--- src/rtl/otsu_pkg.sv ---
// Shared state encoding and accumulator width helpers for the Otsu class-statistics path.
package otsu_pkg;

    typedef enum logic [1:0] {
        ACCUM  = 2'd0,
        DIVIDE = 2'd1,
        RESULT = 2'd2
    } otsu_state_e;

    function automatic int sum_w(input int cnt_w, input int bin_w);
        return cnt_w + bin_w;
    endfunction

    function automatic int mom_w(input int cnt_w, input int bin_w);
        return cnt_w + 2 * bin_w;
    endfunction

endpackage

--- src/rtl/otsu_frac_divider.sv ---
// Restoring divider resolving one quotient bit per cycle over Q_W iterations.
// The caller guarantees the quotient fits in Q_W bits (dividend < divisor << Q_W).
module otsu_frac_divider #(
    parameter int DVD_W = 56,
    parameter int DVS_W = 40,
    parameter int Q_W   = 17
) (
    input  logic             clk,
    input  logic             reset,
    input  logic             start,
    input  logic [DVD_W-1:0] dividend,
    input  logic [DVS_W-1:0] divisor,
    output logic             busy,
    output logic             done,
    output logic             dbz,
    output logic [Q_W-1:0]   quotient
);
    localparam int REM_W = DVS_W + 1;
    localparam int CNT_B = $clog2(Q_W + 1);

    logic [REM_W-1:0] rem_q, rem_d, trial;
    logic [Q_W-1:0]   dvd_q, dvd_d, quo_q, quo_d;
    logic [DVS_W-1:0] dvs_q, dvs_d;
    logic [CNT_B-1:0] cnt_q, cnt_d;
    logic             busy_q, busy_d, done_q, done_d, dbz_q, dbz_d, qbit;

    always_comb begin
        rem_d  = rem_q;
        dvd_d  = dvd_q;
        quo_d  = quo_q;
        dvs_d  = dvs_q;
        cnt_d  = cnt_q;
        busy_d = busy_q;
        dbz_d  = dbz_q;
        done_d = 1'b0;
        qbit   = 1'b0;
        trial  = {rem_q[REM_W-2:0], dvd_q[Q_W-1]};
        if (start) begin
            // Upper dividend bits are already below the divisor, so only Q_W steps remain.
            dvs_d  = divisor;
            dvd_d  = dividend[Q_W-1:0];
            rem_d  = REM_W'(dividend >> Q_W);
            quo_d  = '0;
            cnt_d  = CNT_B'(Q_W);
            dbz_d  = (divisor == '0);
            busy_d = (divisor != '0);
            done_d = (divisor == '0);
        end else if (busy_q) begin
            qbit   = (trial >= {1'b0, dvs_q});
            rem_d  = qbit ? (trial - {1'b0, dvs_q}) : trial;
            quo_d  = {quo_q[Q_W-2:0], qbit};
            dvd_d  = dvd_q << 1;
            cnt_d  = cnt_q - CNT_B'(1);
            if (cnt_q == CNT_B'(1)) begin
                busy_d = 1'b0;
                done_d = 1'b1;
            end
        end
    end

    always_ff @(posedge clk) begin
        if (reset) begin
            rem_q  <= '0;
            dvd_q  <= '0;
            quo_q  <= '0;
            dvs_q  <= '0;
            cnt_q  <= '0;
            busy_q <= 1'b0;
            done_q <= 1'b0;
            dbz_q  <= 1'b0;
        end else begin
            rem_q  <= rem_d;
            dvd_q  <= dvd_d;
            quo_q  <= quo_d;
            dvs_q  <= dvs_d;
            cnt_q  <= cnt_d;
            busy_q <= busy_d;
            done_q <= done_d;
            dbz_q  <= dbz_d;
        end
    end

    assign busy     = busy_q;
    assign done     = done_q;
    assign dbz      = dbz_q;
    assign quotient = quo_q;

endmodule

--- src/rtl/otsu_class_stats.sv ---
// Streaming class-0 statistics for one histogram frame, ending in w0 = sum0/total and w1 = 1 - w0.
module otsu_class_stats
    import otsu_pkg::*;
#(
    parameter int BIN_W  = 8,
    parameter int CNT_W  = 32,
    parameter int FRAC_W = 16
) (
    input  logic                     clk,
    input  logic                     reset,
    input  logic [BIN_W-1:0]         thresh,
    input  logic                     in_valid,
    output logic                     in_ready,
    input  logic [BIN_W-1:0]         in_bin,
    input  logic [CNT_W-1:0]         in_count,
    input  logic                     in_last,
    output logic                     out_valid,
    input  logic                     out_ready,
    output logic [FRAC_W:0]          w0,
    output logic [FRAC_W:0]          w1,
    output logic [CNT_W+BIN_W-1:0]   sum0,
    output logic [CNT_W+2*BIN_W-1:0] mom0,
    output logic [CNT_W+BIN_W-1:0]   total,
    output logic                     div0,
    output logic                     sat
);
    localparam int SUM_W = sum_w(CNT_W, BIN_W);
    localparam int MOM_W = mom_w(CNT_W, BIN_W);
    localparam int SUM_X = SUM_W + 1;
    localparam int MOM_X = MOM_W + 1;
    localparam int Q_W   = FRAC_W + 1;
    localparam logic [FRAC_W:0] W_ONE = {1'b1, {FRAC_W{1'b0}}};

    otsu_state_e      state_q, state_d;
    logic [BIN_W-1:0] thr_q, thr_d, eff_thr;
    logic [SUM_W-1:0] sum0_q, sum0_d, total_q, total_d, tot_sat;
    logic [MOM_W-1:0] mom0_q, mom0_d;
    logic [SUM_W:0]   tot_x, sum_x;
    logic [MOM_W:0]   mom_x;
    logic [FRAC_W:0]  w0_q, w0_d, w1_q, w1_d;
    logic             first_q, first_d, sat_q, sat_d, in_ready_q, in_ready_d;
    logic             out_valid_q, out_valid_d, div0_q, div0_d, div_start_q, div_start_d;
    logic             accept, in_cls0, div_busy, div_done, div_dbz;
    logic [Q_W-1:0]   div_q;

    otsu_frac_divider #(.DVD_W(SUM_W + FRAC_W), .DVS_W(SUM_W), .Q_W(Q_W)) u_div (
        .clk      (clk),
        .reset    (reset),
        .start    (div_start_q),
        .dividend ({sum0_q, {FRAC_W{1'b0}}}),
        .divisor  (total_q),
        .busy     (div_busy),
        .done     (div_done),
        .dbz      (div_dbz),
        .quotient (div_q)
    );

    // One extra bit catches the carry that triggers saturation.
    assign accept  = in_valid && in_ready_q;
    assign eff_thr = first_q ? thresh : thr_q;
    assign in_cls0 = (in_bin < eff_thr);
    assign tot_x   = {1'b0, total_q} + SUM_X'(in_count);
    assign sum_x   = {1'b0, sum0_q} + SUM_X'(in_count);
    assign mom_x   = {1'b0, mom0_q} + MOM_X'(in_bin) * MOM_X'(in_count);
    assign tot_sat = tot_x[SUM_W] ? '1 : tot_x[SUM_W-1:0];

    always_comb begin
        state_d     = state_q;
        thr_d       = thr_q;
        first_d     = first_q;
        sum0_d      = sum0_q;
        mom0_d      = mom0_q;
        total_d     = total_q;
        sat_d       = sat_q;
        in_ready_d  = in_ready_q;
        out_valid_d = out_valid_q;
        w0_d        = w0_q;
        w1_d        = w1_q;
        div0_d      = div0_q;
        div_start_d = 1'b0;
        case (state_q)
            ACCUM: if (accept) begin
                thr_d   = eff_thr;
                first_d = 1'b0;
                total_d = tot_sat;
                sat_d   = sat_q | tot_x[SUM_W];
                if (in_cls0) begin
                    sum0_d = sum_x[SUM_W] ? '1 : sum_x[SUM_W-1:0];
                    mom0_d = mom_x[MOM_W] ? '1 : mom_x[MOM_W-1:0];
                    sat_d  = sat_q | tot_x[SUM_W] | sum_x[SUM_W] | mom_x[MOM_W];
                end
                if (in_last) begin
                    in_ready_d  = 1'b0;
                    state_d     = (tot_sat == '0) ? RESULT : DIVIDE;
                    div_start_d = (tot_sat != '0);
                end
            end
            DIVIDE: if (div_done && !div_busy) begin
                state_d     = RESULT;
                out_valid_d = 1'b1;
                w0_d        = div_q;
                w1_d        = W_ONE - div_q;
                div0_d      = div_dbz;
            end
            RESULT: begin
                // Arriving here without out_valid means the zero-total path skipped the divider.
                if (!out_valid_q) begin
                    out_valid_d = 1'b1;
                    div0_d      = 1'b1;
                    w0_d        = '0;
                    w1_d        = '0;
                end else if (out_ready) begin
                    state_d     = ACCUM;
                    out_valid_d = 1'b0;
                    in_ready_d  = 1'b1;
                    first_d     = 1'b1;
                    sum0_d      = '0;
                    mom0_d      = '0;
                    total_d     = '0;
                    sat_d       = 1'b0;
                    w0_d        = '0;
                    w1_d        = '0;
                    div0_d      = 1'b0;
                end
            end
            default: state_d = ACCUM;
        endcase
    end

    always_ff @(posedge clk) begin
        if (reset) begin
            state_q     <= ACCUM;
            thr_q       <= '0;
            first_q     <= 1'b1;
            sum0_q      <= '0;
            mom0_q      <= '0;
            total_q     <= '0;
            sat_q       <= 1'b0;
            in_ready_q  <= 1'b1;
            out_valid_q <= 1'b0;
            w0_q        <= '0;
            w1_q        <= '0;
            div0_q      <= 1'b0;
            div_start_q <= 1'b0;
        end else begin
            state_q     <= state_d;
            thr_q       <= thr_d;
            first_q     <= first_d;
            sum0_q      <= sum0_d;
            mom0_q      <= mom0_d;
            total_q     <= total_d;
            sat_q       <= sat_d;
            in_ready_q  <= in_ready_d;
            out_valid_q <= out_valid_d;
            w0_q        <= w0_d;
            w1_q        <= w1_d;
            div0_q      <= div0_d;
            div_start_q <= div_start_d;
        end
    end

    assign in_ready  = in_ready_q;
    assign out_valid = out_valid_q;
    assign w0        = w0_q;
    assign w1        = w1_q;
    assign sum0      = sum0_q;
    assign mom0      = mom0_q;
    assign total     = total_q;
    assign div0      = div0_q;
    assign sat       = sat_q;

endmodule
--- config.mk ---
export PLATFORM = asap7
export DESIGN_NAME = otsu_class_stats
export DESIGN_NICKNAME = d
export VERILOG_FILES = /design/src/rtl/otsu_pkg.sv /design/src/rtl/otsu_frac_divider.sv /design/src/rtl/otsu_class_stats.sv
export SDC_FILE = /design/constraint.sdc
export NUM_CORES = 2
export LEC_CHECK = 0
export BUFFER_PORTS_ARGS = -buffer_cell BUFx2_ASAP7_75t_R
export CORE_AREA = 1 1 29.6 35.4
export CORNER = TC
export CTS_CLUSTER_DIAMETER = 50
export DETAILED_ROUTE_END_ITERATION = 8
export DIE_AREA = 0 0 30.6 36.4
export SLEW_MARGIN = 20
export SYNTH_ARGS = -nofsm -noshare
export SYNTH_HDL_FRONTEND = slang
export SYNTH_SLANG_ARGS = --single-unit
--- constraint.sdc ---
# times in ps, capacitances in fF
create_clock -name clk -period 1350 [get_ports clk]
set_clock_uncertainty 20 [all_clocks]
set_input_delay 270 -clock clk [delete_from_list [all_inputs] [get_ports clk]]
set_output_delay 270 -clock clk [all_outputs]
set_load 1 [all_outputs]
# == Word level (Yosys, flattened, before mapping) ==
# Cells that the tools add are included.
# word_totals
register_bits,284
latchBits,0
ram_bits,0
mem_bits_ro,0
inputBits,53
out_inout_bits,166
mem_count,0
# op_classes
addsub,6
multipliers,1
div,0
order_cmp,2
eq_ne,10
shifts,0
mux,61
bitwise_logic,6
reduce_logical,20
# op_table
op,count
two-way mux 40 bit,8
two-way mux 48 bit,5
case mux 40 bit (2 select lines),2
two-way mux 17 bit,6
case mux 48 bit (2 select lines),1
adder 40 x 32 -> 41 bit,2
zero test 40 bit,2
nonzero test 40 bit,2
two-way mux 39 bit,2
case mux 17 bit (2 select lines),2
adder 48 x 40 -> 49 bit,1
greater-or-equal comparator 41 x 40 -> 1 bit,1
multiplier 8 x 32 -> 40 bit,1
subtractor 40 bit,1
two-way mux 1 bit,20
"subtractor 17 bit, first input constant",1
AND reduction 5 bit,3
two-way mux 2 bit,6
"inequality test 2 bit, second input constant",6
two-way mux 5 bit,2
case mux 1 bit (2 select lines),5
less-than comparator 8 bit,1
two-way mux 8 bit,1
case mux 2 bit (3 select lines),1
16 further kinds,24

# == Depth between registers and ports, before layout ==
# logic_depth
word_depth,7
mapped_depth,24
ltp_nobuf,21

# == By module ==
# Synthesis repeated with hierarchy kept, for this count alone.
# unflattened
cells_unflattened,3818
hier_area_um2,451.893
# modules_own_cells
module,n_inst,cells_each,area_each_um2
otsu_class_stats,1,2753,316.896
otsu_frac_divider,1,1065,134.996

# == Worst setup path before layout ==
# Ideal clock, no wire load.
# synth_timing
path_type,input-to-reg
from,input port in_bin[1]
to,register mom0_q[32] (netlist: mom0[32])
arrival_time_ps,1036.2
slack_ps,275.9
cell_stages,23
cell_sequence,BUFx2 BUFx2 BUFx2 NAND2x1 FAx1 FAx1 INVx1 FAx1 INVx1 FAx1 XOR2x2 INVx1 OR3x1 OR2x2 OA21x2 OA211x2 OA21x2 OA21x2 OA21x2 NOR2x1 BUFx3 OA21x2 OA21x2
# synth_between
elab_chain_cells,6
word_cells_on_any_way,9
cone_classes,1 x add/sub; 1 x mul; 1 x order compare; 1 x eq/ne; 4 x mux; 1 x reduce/logical
# synth_lines
element,line,rtl
from (decl),otsu_class_stats.sv:14,"input logic [BIN_W-1:0] in_bin,"
multiplier 8 x 32 -> 40 bit,otsu_class_stats.sv:64,"assign mom_x = {1'b0, mom0_q} + MOM_X'(in_bin) * MOM_X'(in_count);"
adder 48 x 40 -> 49 bit,otsu_class_stats.sv:64,
two-way mux 48 bit,otsu_class_stats.sv:89,mom0_d = mom_x[MOM_W] ? '1 : mom_x[MOM_W-1:0];
two-way mux 48 bit,otsu_class_stats.sv:87,if (in_cls0) begin
two-way mux 48 bit,otsu_class_stats.sv:82,ACCUM: if (accept) begin
case mux 48 bit (2 select lines),otsu_class_stats.sv:81,case (state_q)
to (signal assigned),otsu_class_stats.sv:150,mom0_q <= mom0_d;
to (decl),otsu_class_stats.sv:37,"logic [MOM_W-1:0] mom0_q, mom0_d;"
# Several ways; a longest one is shown, not always the timed one. The select of a mux whose other input is x is not followed.
# A chain may end at the register's enable or synchronous reset.

# == Worst setup path in the final report ==
# layout_timing
from,input port in_bin[1]
to,register mom0_q[12] (netlist: mom0[12])
# Same word-level chain as after synthesis.

==> impl_metrics.json <==
{
  "yosys-top-cells-count": "570 x INVx1, 356 x NAND2x1, 299 x AND2x2",
  "drt-total-wl_microns": 11350,
  "worstSetupStartpointType": "input port",
  "reg2reg_to": "mom0[12]$_SDFFE_PP0P_",
  "arrival_ps": 1150,
  "async_flop_share_pct": 0,
  "hpwl_microns": 8643,
  "pre_cts_ws_ps": 171.1,
  "postLayoutCellArea_sq_um": 455.9,
  "hp-class": "reg2reg",
  "clock_path_buffers": 3,
  "setup_viol": 0,
  "dieHeight_microns": 36.40,
  "cp_top_family": "adder cells",
  "clkLatencyLatePin_ps": 101,
  "gp_congestion": 0.5864,
  "reg2reg_depth": 17,
  "htreeDepth": 1,
  "cts.sinks": 283,
  "post_drt_wl_per_cell_microns": 2.757,
  "n_antenna_cell": 0,
  "final-hold-violation-count": 0,
  "ff2ff_setup_slack_ps": 480,
  "drt-initial-drc-count": 533,
  "ant_nets": 0,
  "cts_tree": "done",
  "synth.net_count": 4011,
  "synth_top_area_cell": "DFFHQNx1",
  "finalWorstSetupSlack_ps": 251.1,
  "cap_violations": 0,
  "cts-buffers-inserted": 20,
  "critical-path-slowest-cell": "FAx1",
  "p_per_area_mw_per_mm2": 4898,
  "fin_nets": 4058,
  "crit_path_max_fanout": 30,
  "rsz0062_at_grt": "no",
  "initial_utilization_pct": 44.48,
  "worstReg2RegStart": "mom0[5]$_SDFFE_PP0P_",
  "design.die.area_sq_mm": 0.001114,
  "dieWidth_microns": 30.60,
  "area_growth_pct": 4.642,
  "boundaryPins": 219,
  "required_ps": 1401,
  "fmax_ghz": 0.9100,
  "critical_path_class": "in2reg",
  "synthFlopType": "DFFHQNx1",
  "synthCells": 3737,
  "outcome": "finished clean",
  "endpoint_kind": "flip-flop",
  "cts_setup_buffers": 0,
  "first_global_vias": 29460,
  "rows": 127,
  "path_cells": "BUFx2 > NAND2x1 > FAx1 > FAx1 > XOR2x2 > FAx1 > FAx1 > INVx1 > MAJx2 > MAJx2 > AO21x1 > OA21x2 > OA211x2 > OA21x2 > OA21x2 > OA21x2 > OR2x2 > AO21x1 > AOI21x1",
  "dpl_cell_area_sq_um": 446.8,
  "yosys_warnings": 1,
  "ctsResizeCount": 0,
  "holdBufCountCts": 0,
  "hp-start": "u_div.dbz$_SDFFE_PP0P_",
  "fin_crit_sh_pct": 81.40,
  "routed-via-count": 32100,
  "remaining_drc_errors": 0,
  "ir_drop_v": 0.002467,
  "clk_root_buffer_cell": "BUFx8",
  "synth_area_leaders": "DFFHQNx1 19%, FAx1 10%, XNOR2x2 7.9%",
  "avgSynthCellArea_sq_um": 0.1166,
  "grt_pass1_wl_microns": 16820,
  "synth_top_cell_area_share_pct": 18.94,
  "grt_max_degree": 107,
  "grtUsageTotal_pct": 12.04,
  "drive_gt1_share_pct": 38.55,
  "ys_types": 51,
  "slew_headroom_pct": 19.99,
  "min_period_ps": 1099,
  "min_to": "u_div.dbz$_SDFFE_PP0P_",
  "slew_violations": 0,
  "portBuffers": 218,
  "syn_area_sq_um": 435.7,
  "worst_pin_slew_ps": 256.0,
  "dr.pass1.iters": 4,
  "yosys_register_bits": 283,
  "crit_buf_inv": 2,
  "hold_path_depth": 1,
  "overflow": 0,
  "yosysSeqAreaShare_pct": 18.94,
  "via_per_inst": 7.798,
  "clkTransAtPathRegs_ps": 16,
  "finalSetupTns_ps": 0,
  "hold_slack_ps": 33.89,
  "core_sq_um": 979.5,
  "max_stage_delay_ps": 90,
  "p_leak_nw": 401.9,
  "synth_most_common_cell": "INVx1"
}
==> per-layer routing <==
layer	vias up	wire length (microns)	GRT usage, %
M1	11760	-	-
M2	18500	4243	27.63
M3	1655	5873	26.66
M4	173	989	2.050
M5	2	228	1.603
M6	0	12	0
M7	-	0	0
==> cells in the final DEF (no fill, tap or decap), types with 64 or more instances in the layout <==
| cell type | netlist | layout |
|---|---|---|
| AND2x2 | 299 | 299 |
| AND3x1 | 94 | 94 |
| AO21x1 | 274 | 273 |
| AOI21x1 | 94 | 94 |
| BUFx2 | 196 | 220 |
| DFFHQNx1 | 283 | 281 |
| FAx1 | 221 | 221 |
| INVx1 | 570 | 568 |
| MAJx2 | 94 | 94 |
| NAND2x1 | 356 | 356 |
| OA211x2 | 142 | 142 |
| OA21x2 | 151 | 151 |
| OAI21x1 | 64 | 64 |
| OR2x2 | 129 | 129 |
| OR3x1 | 68 | 68 |
| XNOR2x2 | 215 | 215 |
| XOR2x2 | 81 | 81 |
==> logic make-up after synthesis <==
family	after synthesis	synth area share (%)
XOR/XNOR	324	12.02
AO/OA/AOI/OAI	897	23.04
flip-flops	283	18.94
buffers and inverters	798	9.659
adder cells (fa/ha/maj)	315	13.19
AND/OR/NAND/NOR	1120	23.16
==> how the worst max path moves through the flow <==
stage | startpoint | cells past startpoint | to | slack, ps
finish | in_bin[1] | 19 | mom0[12]$_SDFFE_PP0P_ | 251
CTS | in_bin[1] | 19 | mom0[15]$_SDFFE_PP0P_ | 269
global placement | in_bin[1] | 19 | mom0[7]$_SDFFE_PP0P_ | 175
detailed placement | in_bin[1] | 19 | mom0[7]$_SDFFE_PP0P_ | 171
global route | in_bin[1] | 19 | mom0[12]$_SDFFE_PP0P_ | 217
floorplan | in_bin[1] | 23 | mom0[32]$_SDFFE_PP0P_ | 276
==> metrics by stage <==
| stage | util [%] | std cells | total power, mW |
|---|---|---|---|
| final | 46.54 | 4116 | 2.233 |
| after detailed placement | 45.62 | 4080 | 2.005 |
| after global routing | 46.54 | 4116 | 2.313 |
| after CTS | 46.54 | 4116 | 2.234 |
| after global placement | 45.62 | 4080 | 2.011 |
| after floorplan | - | 3737 | 1.831 |
==> state kept, by name (all words and copies together), names as in the netlist, 2 cells and up <==
name	cells
thr_q	8
w0	17
state_q	2
mom0	48
u_div.quotient	17
w1	16
sum0	40
u_div.dvs_q	40
u_div.cnt_q	5
u_div.rem_q	40
total	40
==> final cells by class <==
cell class              count  area, sq um
clock inverters             7        1.429
fillers                  5303        523.7
multi-input cells        2656        311.1
well taps                 318        9.273
flip-flops and latches    283        82.57
inverters                 580        25.57
clock buffers              29        7.625
repair buffers            243        18.34
==> power by group <==
part / total [mW] / internal [mW] / switching, mW
clock network: 0.228 / 0.122 / 0.107
registers: 0.344 / 0.302 / 0.0425
logic: 1.66 / 0.841 / 0.819
(Power assumes the default switching activity.)
